**src/rtl/tmem_read_arbiter_pkg.sv**
```systemverilog
// Shared definitions for the TMEM read arbiter and its round-robin selector.
// The selector is also used by the OMEM write arbiter.
package tmem_read_arbiter_pkg;

    localparam int DATA_ROW_WIDTH = 96;
    localparam int MAX_CORES      = 4;

    typedef enum logic [1:0] {
        TMARB_IDLE       = 2'd0,
        TMARB_ISSUE_WAIT = 2'd1,
        TMARB_RESPOND    = 2'd2,
        TMARB_DRAIN      = 2'd3
    } tmarb_state_e;

    // Successor of an index in a ring of 'modulus' entries.
    function automatic int wrapIncrement(input int value, input int modulus);
        return (value + 1 >= modulus) ? 0 : value + 1;
    endfunction

endpackage

```
**src/rtl/tmem_read_arbiter_rr_select.sv**
```systemverilog
// Combinational round-robin search: returns the first requester at or after
// the pointer, wrapping past the top index back to zero.
module rr_priority_select #(
    parameter int N     = 4,
    parameter int IDX_W = (N > 1) ? $clog2(N) : 1
) (
    input  logic [N-1:0]     req_i,
    input  logic [IDX_W-1:0] ptr_i,
    output logic             grant_valid_o,
    output logic [IDX_W-1:0] grant_index_o
);

    int               cand;
    logic [IDX_W-1:0] candIdx;

    // Walk from the farthest offset down so the nearest requester wins last.
    always_comb begin
        grant_valid_o = 1'b0;
        grant_index_o = '0;
        cand          = 0;
        candIdx       = '0;
        for (int off = N - 1; off >= 0; off--) begin
            cand = int'(ptr_i) + off;
            if (cand >= N) begin
                cand = cand - N;
            end
            candIdx = IDX_W'(cand);
            if (req_i[candIdx]) begin
                grant_valid_o = 1'b1;
                grant_index_o = candIdx;
            end
        end
    end

endmodule

```
**src/rtl/tmem_read_arbiter.sv**
```systemverilog
// Shares the single TMEM read port among the execution cores: one round-robin
// grant at a time, 4-phase handshake towards both the cores and TMEM.
module tmem_read_arbiter
    import tmem_read_arbiter_pkg::*;
#(
    parameter int NUM_CORES = MAX_CORES,
    parameter int ADDR_W    = DATA_ROW_WIDTH,
    parameter int DATA_W    = DATA_ROW_WIDTH,
    parameter int GRANT_W   = $clog2(NUM_CORES)
) (
    input  logic                        Clock,
    input  logic                        Reset,
    input  logic [NUM_CORES-1:0]        iCoreRequest,
    input  logic [NUM_CORES*ADDR_W-1:0] iCoreAddress,
    output logic [DATA_W-1:0]           oCoreData,
    output logic [NUM_CORES-1:0]        oCoreDataAvailable,
    output logic                        oTMEMRequest,
    output logic [ADDR_W-1:0]           oTMEMAddress,
    input  logic [DATA_W-1:0]           iTMEMData,
    input  logic                        iTMEMDataAvailable,
    output logic [GRANT_W-1:0]          oGrantId,
    output logic                        oBusy
);

    tmarb_state_e         state_q, state_d;
    logic [GRANT_W-1:0]   ptr_q, ptr_d;
    logic [GRANT_W-1:0]   grant_q, grant_d;
    logic [ADDR_W-1:0]    tmemAddr_q, tmemAddr_d;
    logic                 tmemReq_q, tmemReq_d;
    logic [DATA_W-1:0]    coreData_q, coreData_d;
    logic [NUM_CORES-1:0] coreAvail_q, coreAvail_d;
    logic                 abort_q, abort_d;

    logic                 selValid;
    logic [GRANT_W-1:0]   selIndex;
    logic [ADDR_W-1:0]    selAddr;
    logic                 grantedReq;

    rr_priority_select #(
        .N     (NUM_CORES),
        .IDX_W (GRANT_W)
    ) u_rr_select (
        .req_i         (iCoreRequest),
        .ptr_i         (ptr_q),
        .grant_valid_o (selValid),
        .grant_index_o (selIndex)
    );

    assign selAddr    = iCoreAddress[int'(selIndex)*ADDR_W +: ADDR_W];
    assign grantedReq = iCoreRequest[grant_q];

    // All registers clear on reset, which also drops oTMEMRequest at once and
    // abandons whatever TMEM transaction was in flight.
    always_ff @(posedge Clock or posedge Reset) begin
        if (Reset) begin
            state_q     <= TMARB_IDLE;
            ptr_q       <= '0;
            grant_q     <= '0;
            tmemAddr_q  <= '0;
            tmemReq_q   <= 1'b0;
            coreData_q  <= '0;
            coreAvail_q <= '0;
            abort_q     <= 1'b0;
        end else begin
            state_q     <= state_d;
            ptr_q       <= ptr_d;
            grant_q     <= grant_d;
            tmemAddr_q  <= tmemAddr_d;
            tmemReq_q   <= tmemReq_d;
            coreData_q  <= coreData_d;
            coreAvail_q <= coreAvail_d;
            abort_q     <= abort_d;
        end
    end

    // A grant is withheld while TMEM still shows data from the last transfer.
    // A core that drops its request before data arrives aborts: the TMEM
    // transfer is allowed to finish but its data is never presented.
    always_comb begin
        state_d     = state_q;
        ptr_d       = ptr_q;
        grant_d     = grant_q;
        tmemAddr_d  = tmemAddr_q;
        tmemReq_d   = tmemReq_q;
        coreData_d  = coreData_q;
        coreAvail_d = coreAvail_q;
        abort_d     = abort_q;

        case (state_q)
            TMARB_IDLE: begin
                if (selValid && !iTMEMDataAvailable) begin
                    grant_d    = selIndex;
                    tmemAddr_d = selAddr;
                    tmemReq_d  = 1'b1;
                    ptr_d      = GRANT_W'(wrapIncrement(int'(selIndex), NUM_CORES));
                    state_d    = TMARB_ISSUE_WAIT;
                end
            end
            TMARB_ISSUE_WAIT: begin
                if (!grantedReq) begin
                    abort_d = 1'b1;
                end
                if (iTMEMDataAvailable) begin
                    tmemReq_d = 1'b0;
                    if (abort_q || !grantedReq) begin
                        state_d = TMARB_DRAIN;
                    end else begin
                        coreData_d  = iTMEMData;
                        coreAvail_d = NUM_CORES'(1) << grant_q;
                        state_d     = TMARB_RESPOND;
                    end
                end
            end
            TMARB_RESPOND: begin
                if (!grantedReq) begin
                    coreAvail_d = '0;
                    state_d     = TMARB_DRAIN;
                end
            end
            TMARB_DRAIN: begin
                if (!iTMEMDataAvailable) begin
                    abort_d = 1'b0;
                    state_d = TMARB_IDLE;
                end
            end
            default: begin
                state_d = TMARB_IDLE;
            end
        endcase
    end

    assign oCoreData          = coreData_q;
    assign oCoreDataAvailable = coreAvail_q;
    assign oTMEMRequest       = tmemReq_q;
    assign oTMEMAddress       = tmemAddr_q;
    assign oGrantId           = grant_q;
    assign oBusy              = (state_q != TMARB_IDLE);

endmodule

```
**config.mk**
```make
export PLATFORM = asap7
export DESIGN_NAME = tmem_read_arbiter
export DESIGN_NICKNAME = d
export VERILOG_FILES = /design/src/rtl/tmem_read_arbiter_pkg.sv /design/src/rtl/tmem_read_arbiter_rr_select.sv /design/src/rtl/tmem_read_arbiter.sv
export SDC_FILE = /design/constraint.sdc
export NUM_CORES = 1
export LEC_CHECK = 0
export BUFFER_PORTS_ARGS = -buffer_cell BUFx2_ASAP7_75t_R
export CAP_MARGIN = 20
export CORE_AREA = 1 1 22.9 23.1
export CORNER = BC
export CTS_CLUSTER_DIAMETER = 15
export DETAILED_ROUTE_END_ITERATION = 10
export DIE_AREA = 0 0 23.9 24.1
export GPL_TIMING_DRIVEN = 1
export PLACE_DENSITY = 0.76
export SYNTH_ARGS = -nofsm -noshare
export SYNTH_HDL_FRONTEND = slang
export SYNTH_SLANG_ARGS = --single-unit
```
**constraint.sdc**
```tcl
# times in ps, capacitances in fF
create_clock -name Clock -period 1200 [get_ports Clock]
set_clock_uncertainty 20 [all_clocks]
set_input_delay 240 -clock Clock [delete_from_list [all_inputs] [get_ports Clock]]
set_output_delay 240 -clock Clock [all_outputs]
set_load 3 [all_outputs]
```
**After elaboration in Yosys (flattened, before gate mapping)**

Index checks and enable logic that the tools add are counted.
Widths: inputs -> output; s select.

- Register bits: 204
- Latch bits: 0
- RAM bits: 0
- Bits in read-only memories: 0
- Input port bits: 487
- Output and inout port bits: 200
- Logic and storage cells: 93
- Memories: 0

- Add/sub/neg operators: 8
- $mul: 1
- Divide/modulo/power cells: 0
- $lt $le $gt $ge: 10
- Eq/ne operators: 9
- Shifts and indexed selects: 2
- Multiplexer cells: 39
- Bitwise gates (word level): 1
- Reductions and logical operators: 15

Operator list:

| cell | number |
|---|---|
| $shiftx 384x10->96 | 1 |
| $mux 2 | 13 |
| $lt 2x3->1 const B | 5 |
| $mux 1 | 14 |
| $ge 3x3->1 const B | 4 |
| $mux 4 | 3 |
| $ne 2x2->1 const B | 6 |
| $bmux 1 s2 | 5 |
| $reduce_and 3->1 | 3 |
| $pmux 2 s4 | 1 |
| $pmux 4 s2 | 1 |
| $reduce_and 4->1 | 2 |
| $reduce_bool 2->1 | 4 |
| $sub 2x1->2 const B | 4 |
| $add 2x1->3 const B | 2 |
| $add 2x2->3 const B | 2 |
| $eq 2x2->1 const B | 2 |
| $mul 2x2->4 const B | 1 |
| $pmux 1 s2 | 2 |
| $shl 1x2->4 const A | 1 |
| $ge 2x3->1 const B | 1 |
| $eq 2x1->1 const B | 1 |
| $logic_not 1->1 | 2 |
| $logic_not 2->1 | 1 |
| other kinds (4) | 4 |

**Logic depth before layout (Yosys ltp)**

Gate-level depths: netlist of run 1.

- Depth in word-level cells: 12
- Depth in mapped cells: 8
- Gate-level depth less buffers: 5

**Modules after synthesis**

Synthesis of run 1 repeated with hierarchy kept, for this count alone.

- Cells, all modules: 1564
- Area total of the unflattened synthesis: 190.473 um2

By module, submodules not included:

| module | instances | cells each | area each (um2) |
|---|---|---|---|
| tmem_read_arbiter | 1 | 1550 | 189.205 |
| rr_priority_select | 1 | 14 | 1.268 |

**Worst setup path before layout of run 1**

Ideal clock, no wire load.

- Path type: input-to-reg
- Start: input iCoreRequest[0]
- End: register tmemAddr_q[0], in the netlist oTMEMAddress[0]
- Arrival time: 406.7 ps
- Data required time: 1165.2 ps
- Setup slack: 758.5 ps
- Cell stages on the path: 8
- Cells stage by stage: BUFx4f -> OR4x2 -> NAND3x2 -> AO221x2 -> BUFx6f -> BUFx3 -> AO221x1 -> OA211x2

- Cells in the longest elaborated chain, start to end: 8
- Elaborated cells between the ends (all ways): 20
- Classes of those cells: 1 x mul; 1 x shift; 16 x mux; 2 x reduce/logical

Ends and longest elaborated chain:

| element | RTL line | source |
|---|---|---|
| from (decl) | tmem_read_arbiter.sv:13 | `input logic [NUM_CORES-1:0] iCoreRequest,` |
| $bmux 1 s2 | tmem_read_arbiter_rr_select.sv:28 | `if (req_i[candIdx]) begin` |
| $mux 1 (implied by the code) | tmem_read_arbiter_rr_select.sv:28 |  |
| $mux 2 or $mux 1 (tied branches) (4 in series) | tmem_read_arbiter_rr_select.sv:28 |  |
| $mul 2x2->4 or $logic_and 1x1->1 (tied branches) | tmem_read_arbiter.sv:49, tmem_read_arbiter.sv:91 |  |
| $shiftx 384x10->96 or $reduce_and 2->1 (tied branches) | - |  |
| to (signal assigned) | tmem_read_arbiter.sv:68 | `tmemAddr_q <= tmemAddr_d;` |
| to (decl) | tmem_read_arbiter.sv:28 | `logic [ADDR_W-1:0] tmemAddr_q, tmemAddr_d;` |

Several ways; a longest one is shown, not always the timed one. The select of a mux whose other input is x is not followed.
A chain may end at the register's enable or synchronous reset.

**Worst setup path in the final report of run 1**

- Start: input iCoreRequest[3]
- End: register tmemAddr_q[43], in the netlist oTMEMAddress[43]

Same word-level chain as after synthesis.

==> results of run 1 <==
-- area by class of cell --
cell class                 instances  area (µm²)  share of cell area, %
multi-input combinational        731        81.1                   34.1
tie                              204        8.92                   3.75
timing repair buffer             698        51.7                   21.7
clock buffer                      15        4.14                   1.74
inverter                         211        9.26                   3.89
sequential                       204        77.3                   32.5
clock inverter                     5       0.904                  0.380
tap                              162        4.72                   1.98
-- registers in the layout, indices dropped and copies added, names as in the netlist --
name                cells
oTMEMAddress           96
abort_q                 1
state_q                 2
oTMEMRequest            1
oGrantId                2
oCoreDataAvailable      4
oCoreData              96
ptr_q                   2
-- cells in the mapped netlist, drive strengths merged, types with 4 or more instances --
cell	instances	share of area, %
BUF	120	5.6
AND3	6	0.30
OR4	4	0.24
OA211	99	6.5
OA21	103	5.9
DFFASRHQN	204	44
NAND2	6	0.30
INV	211	5.2
AO221	193	16
NOR2	4	0.20
OR2	96	4.7
AO21	6	0.30
AO32	4	0.26
AND2	193	9.5
-- metal layers --
layer	track usage (%)	vias to the layer above
M7	0.0678	-
M6	0.0756	4
M5	4.99	8
M4	7.69	393
M3	20.4	1801
M2	23.0	8208
M1	-	5794
-- power by group --
part | switching, mW | internal (mW) | total (mW)
sequential | 0.0468 | 0.466 | 0.513
clock | 0.0941 | 0.0996 | 0.194
combinational | 0.431 | 0.392 | 0.824
-- cells by family (layout without fill, tap and decap cells) --
group,after synthesis,count (layout)
other,1,204
AND/OR/NAND/NOR,313,313
flip-flops,204,204
buffers and inverters,331,929
AO/OA/AOI/OAI,417,417
XOR/XNOR,1,1
-- through the flow --
stage	instance area (µm²)	utilization, %	total power [mW]
3_3_place_gp	232	48.6	1.33
3_5_place_dp	233	48.6	1.34
2_1_floorplan	186	-	1.12
6_report	238	49.8	1.53
4_1_cts	238	49.7	1.53
5_1_grt	238	49.8	1.58
-- worst max path at each step --
stage	from	to	slack, ps	depth (start not counted)
final	iCoreRequest[3]	oTMEMAddress[43]$_DFFE_PP0P_	644	7
after global routing	iCoreRequest[0]	oTMEMAddress[40]$_DFFE_PP0P_	646	7
after CTS	iCoreRequest[3]	oTMEMAddress[43]$_DFFE_PP0P_	705	7
after detailed placement	iCoreRequest[3]	oTMEMAddress[43]$_DFFE_PP0P_	643	7
after global placement	iCoreRequest[3]	oTMEMAddress[41]$_DFFE_PP0P_	650	7
after floorplan	Reset	abort_q$_DFFE_PP0P_	554	1
==> results.sh, run 1 <==
export IMPL_htree_num_levels=1
export IMPL_fillers=2371
export IMPL_worstHoldStart="state_q[1]$_DFFE_PP0P_"
export IMPL_grt_total_usage_pct=11.3
export IMPL_ir_drop_mv=3.99
export IMPL_avgSynthCellArea_um2=0.140
export IMPL_final_common_cell="BUFx2"
export IMPL_synth_comb_area_leader="compound AO/OA/AOI/OAI gates"
export IMPL_clock_sink_count=204
export IMPL_instances_no_fill=2230
export IMPL_hp_class="reg2reg"
export IMPL_synthXorXnorAreaFrac_pct=0.0903
export IMPL_required_ps=1226
export IMPL_cts_buffer_depth=3
export IMPL_worstSetupPathType="in2reg"
export IMPL_final_nets=2550
export IMPL_boundaryPins=687
export IMPL_crit_path_top_delay_cell="AO211x2"
export IMPL_yosysSeqAreaShare_pct=43.6
export IMPL_whs_ps=24.4
export IMPL_drv_slew=0
export IMPL_outcome="finished clean"
export IMPL_start_util_pct=37.1
export IMPL_synthDistinctLibCells=31
export IMPL_layout_common_cells="BUFx2 (686), INVx1 (210), DFFASRHQNx1 (204), TIEHIx1 (204), AND2x2 (193)"
export IMPL_fmax_mhz=1800
export IMPL_grt_pass1_vias=15300
export IMPL_drt_first_iter_violations=691
export IMPL_fin_setup_tns_ps=0
export IMPL_endpoint_kind="flip-flop"
export IMPL_n_antenna_cell=0
export IMPL_num_vias=16200
export IMPL_dieArea_um2=576
export IMPL_pre_cts_slack_ps=643
export IMPL_routedWlPerCell_um=2.54
export IMPL_reg2reg_to="oTMEMAddress[43]$_DFFE_PP0P_"
export IMPL_dpl_cell_count=2209
export IMPL_slew_headroom_pct=8.00
export IMPL_critPathBufInv=3
export IMPL_design_core_area_um2=478
export IMPL_cts_tree="built"
export IMPL_synth_compound_area_share_pct=29.9
export IMPL_drive_gt1_share_pct=59.1
export IMPL_synthToLayoutAreaGrowth_pct=34.1
export IMPL_arrival_ps=582
export IMPL_yosys_warnings=1
export IMPL_dr_pass1_iters=7
export IMPL_drt_m2_wl_um=1610
export IMPL_cts_resized=0
export IMPL_whs_endpoint="state_q[0]$_DFFE_PP0P_"
export IMPL_path_cells="BUFx2, INVx1, AND3x1, AO211x2, BUFx6f, AO221x1, OA211x2"
export IMPL_die_y_um=24.1
export IMPL_wl_m3_um=2400
export IMPL_grt_max_degree=128
export IMPL_synth_simple_area_share_pct=15.6
export IMPL_grt_pass1_wl_um=8360
export IMPL_power_leakage_nw=123
export IMPL_post_route_min_period_ps=556
export IMPL_cp_start_kind="input port"
export IMPL_grt_overflow=0
export IMPL_vias_per_cell=7.27
export IMPL_tightest_slew_ps=294
export IMPL_hpwl_um=4350
export IMPL_postRouteWirelength_um=5670
export IMPL_drv_cap=0
export IMPL_place_congestion=0.610
export IMPL_async_flop_share_pct=100
export IMPL_syn_area_um2=178
export IMPL_hold_buffers=0
export IMPL_cpLargestDelayFamily="compound AO/OA/AOI/OAI gates"
export IMPL_reg2reg_slack_ps=757
export IMPL_setup_viol=0
export IMPL_power_density_nw_per_um2=6430
export IMPL_fin_ws_ps=644
export IMPL_dieWidth_um=23.9
export IMPL_reg2regPathDepth=6
export IMPL_ys_flop_type="DFFASRHQNx1"
export IMPL_rows=81
export IMPL_yosys_area_share_adder_pct=0
export IMPL_crit_path_max_fanout=127
export IMPL_wl_m4_um=1190
export IMPL_final_antenna_net_count=0
export IMPL_r2r_start="ptr_q[1]$_DFFE_PP0P_"
export IMPL_hold_depth=1
export IMPL_drc=0
export IMPL_numCtsBuffers=13
export IMPL_fin_crit_sh_pct=46.3
export IMPL_dr_max_layer_used="M7"
export IMPL_io_buffers=686
export IMPL_critPathMaxStageDelay_ps=64
export IMPL_cts_setup_buffers=0
export IMPL_synth_cells=1267
export IMPL_path_clk_slew_ps=16
export IMPL_grt_setup_unrepaired="no"
export IMPL_root_buffer="BUFx8"
export IMPL_synth_seq_cells=204
export IMPL_finalHoldViolations=0
export IMPL_clk_latency_ps=62
(Power assumes the default switching activity.)
==> run 2, diff against run 1 <==
--- a/config.mk
+++ b/config.mk
@@ -7,13 +7,13 @@
 export LEC_CHECK = 0
 export BUFFER_PORTS_ARGS = -buffer_cell BUFx2_ASAP7_75t_R
 export CAP_MARGIN = 20
-export CORE_AREA = 1 1 22.9 23.1
+export CORE_AREA = 1 1 22.5 22.7
 export CORNER = BC
 export CTS_CLUSTER_DIAMETER = 15
 export DETAILED_ROUTE_END_ITERATION = 10
-export DIE_AREA = 0 0 23.9 24.1
+export DIE_AREA = 0 0 23.5 23.7
 export GPL_TIMING_DRIVEN = 1
-export PLACE_DENSITY = 0.76
+export PLACE_DENSITY = 0.8
 export SYNTH_ARGS = -nofsm -noshare
 export SYNTH_HDL_FRONTEND = slang
 export SYNTH_SLANG_ARGS = --single-unit
==> constraint.sdc (replaced) <==
# times in ps, capacitances in fF
create_clock -name Clock -period 470 [get_ports Clock]
set_clock_uncertainty 20 [all_clocks]
set_input_delay 94 -clock Clock [delete_from_list [all_inputs] [get_ports Clock]]
set_output_delay 94 -clock Clock [all_outputs]
set_load 3 [all_outputs]
==> results.sh, run 2 (synthesis gave the netlist of run 1 again) <==
export IMPL_outcome="finished clean"
export IMPL_clock_sink_count=204
export IMPL_cts_resized=0
export IMPL_use_m2_pct=24.3
export IMPL_htree_num_levels=1
export IMPL_n_antenna_cell=0
export IMPL_final_common_cell="BUFx2"
export IMPL_crit_path_max_fanout=59
export IMPL_numCtsBuffers=13
export IMPL_drc=0
export IMPL_cp_start_kind="flip-flop"
export IMPL_start_util_pct=38.3
export IMPL_r2r_start="ptr_q[1]$_DFFE_PP0P_"
export IMPL_grt_total_usage_pct=11.6
export IMPL_drv_cap=0
export IMPL_fin_area_um2=239
export IMPL_io_buffers=686
export IMPL_boundaryPins=687
export IMPL_dieWidth_um=23.5
export IMPL_required_ps=506
export IMPL_final_antenna_net_count=0
export IMPL_drv_slew=0
export IMPL_dieArea_um2=557
export IMPL_dpl_instance_area_um2=234
export IMPL_total_power_mw=3.93
export IMPL_clk_latency_ps=62
export IMPL_hold_buffers=0
export IMPL_grt_pass1_wl_um=8280
export IMPL_ir_drop_mv=8.73
export IMPL_final_nets=2561
export IMPL_arrival_ps=404
export IMPL_synthToLayoutAreaGrowth_pct=34.8
export IMPL_fillers=2247
export IMPL_vias_per_cell=7.23
export IMPL_tightest_slew_ps=255
export IMPL_rows=80
export IMPL_pre_cts_slack_ps=104
export IMPL_use_m4_pct=7.69
export IMPL_hpwl_um=4470
export IMPL_worstSetupPathType="reg2reg"
export IMPL_path_clk_slew_ps=15
export IMPL_grt_max_degree=105
export IMPL_root_buffer="BUFx8"
export IMPL_drt_first_iter_violations=649
export IMPL_crit_start="ptr_q[1]$_DFFE_PP0P_"
export IMPL_cts_buffer_depth=3
export IMPL_finalHoldViolations=0
export IMPL_cts_tree="built"
export IMPL_layout_common_cells="BUFx2 (686), INVx1 (210), DFFASRHQNx1 (204), TIEHIx1 (204), AND2x2 (193)"
export IMPL_fin_ws_ps=103
export IMPL_routedWlPerCell_um=2.54
export IMPL_die_y_um=23.7
export IMPL_dr_pass1_iters=5
export IMPL_drive_gt1_share_pct=59.3
export IMPL_worstHoldStart="state_q[1]$_DFFE_PP0P_"
export IMPL_post_route_min_period_ps=367
export IMPL_slew_headroom_pct=20.2
export IMPL_design_core_area_um2=463
export IMPL_grt_overflow=0
export IMPL_fin_crit_sh_pct=78.1
export IMPL_grt_setup_unrepaired="no"
export IMPL_postRouteWirelength_um=5680
export IMPL_endpoint_kind="flip-flop"
export IMPL_grt_pass1_vias=14900
export IMPL_setup_viol=0
export IMPL_num_vias=16200
export IMPL_hp_class="reg2reg"
export IMPL_gr_max_usage_layer="M2"
export IMPL_cts_setup_buffers=0
export IMPL_fmax_mhz=2720
export IMPL_fin_setup_tns_ps=0
export IMPL_place_congestion=0.608
export IMPL_power_leakage_nw=125
export IMPL_use_m3_pct=20.9
export IMPL_power_density_nw_per_um2=16400
==> run 2: changes by cell type in the layout (fill, tap and decap cells not counted), moves of 2 or more <==
cell | previous run | this run
BUFx3 | 7 | 14
BUFx6f | 3 | 9
INVx3 | 3 | 0
BUFx16f | 12 | 10
==> run 2: layer usage <==
metal | up-vias | routed length (µm)
M4 | 372 | 1150
M1 | 5816 | -
M6 | 2 | 4
M2 | 8227 | 1690
M7 | - | 3
M5 | 6 | 438
M3 | 1775 | 2400
==> run 2: final cells by class <==
class,count,area [µm²],area share [%]
multi-input combinational,731,81.1,33.9
sequential,204,77.3,32.3
timing repair buffer,709,52.5,22.0
inverter,211,9.27,3.88
tie,204,8.92,3.73
tap,160,4.67,1.95
clock buffer,16,4.37,1.83
clock inverter,4,1.08,0.451
==> run 2: per-stage QoR <==
step	std cells	hold slack, ps	util [%]
finish	2239	23.8	51.7
global route	2239	26.4	51.7
CTS	2239	24.7	51.7
detailed placement	2219	24.6	50.5
global placement	2219	24.1	50.5
floorplan	1470	22.6	-
==> run 2: worst max-delay path, cell delays in order, from the launching register on <==
cell and delay [ps]:
DFFASRHQNx1 69, INVx1 31, AOI21x1 15, OA21x2 48
BUFx3 58, AO221x1 36, OA211x2 27
==> run 2: where the power goes <==
part / switching (mW) / internal, mW
Combinational: 1.11 / 0.999
Sequential: 0.120 / 1.19
Clock: 0.242 / 0.269
Total: 1.47 / 2.46
==> run 2: worst paths after layout <==
| path | slack (ps) | endpoint | depth (start not counted) |
|---|---|---|---|
| setup reg to reg | 103 | oTMEMAddress[13]$_DFFE_PP0P_ | 6 |
| hold / removal | 24 | state_q[0]$_DFFE_PP0P_ | 1 |
| max in group asynchronous | 241 | oCoreData[84]$_DFFE_PP0P_ | 3 |
| setup / recovery | 103 | oTMEMAddress[13]$_DFFE_PP0P_ | 6 |
| hold reg to reg | 24 | state_q[0]$_DFFE_PP0P_ | 1 |
| min in group asynchronous | 28 | oCoreData[56]$_DFFE_PP0P_ | 2 |
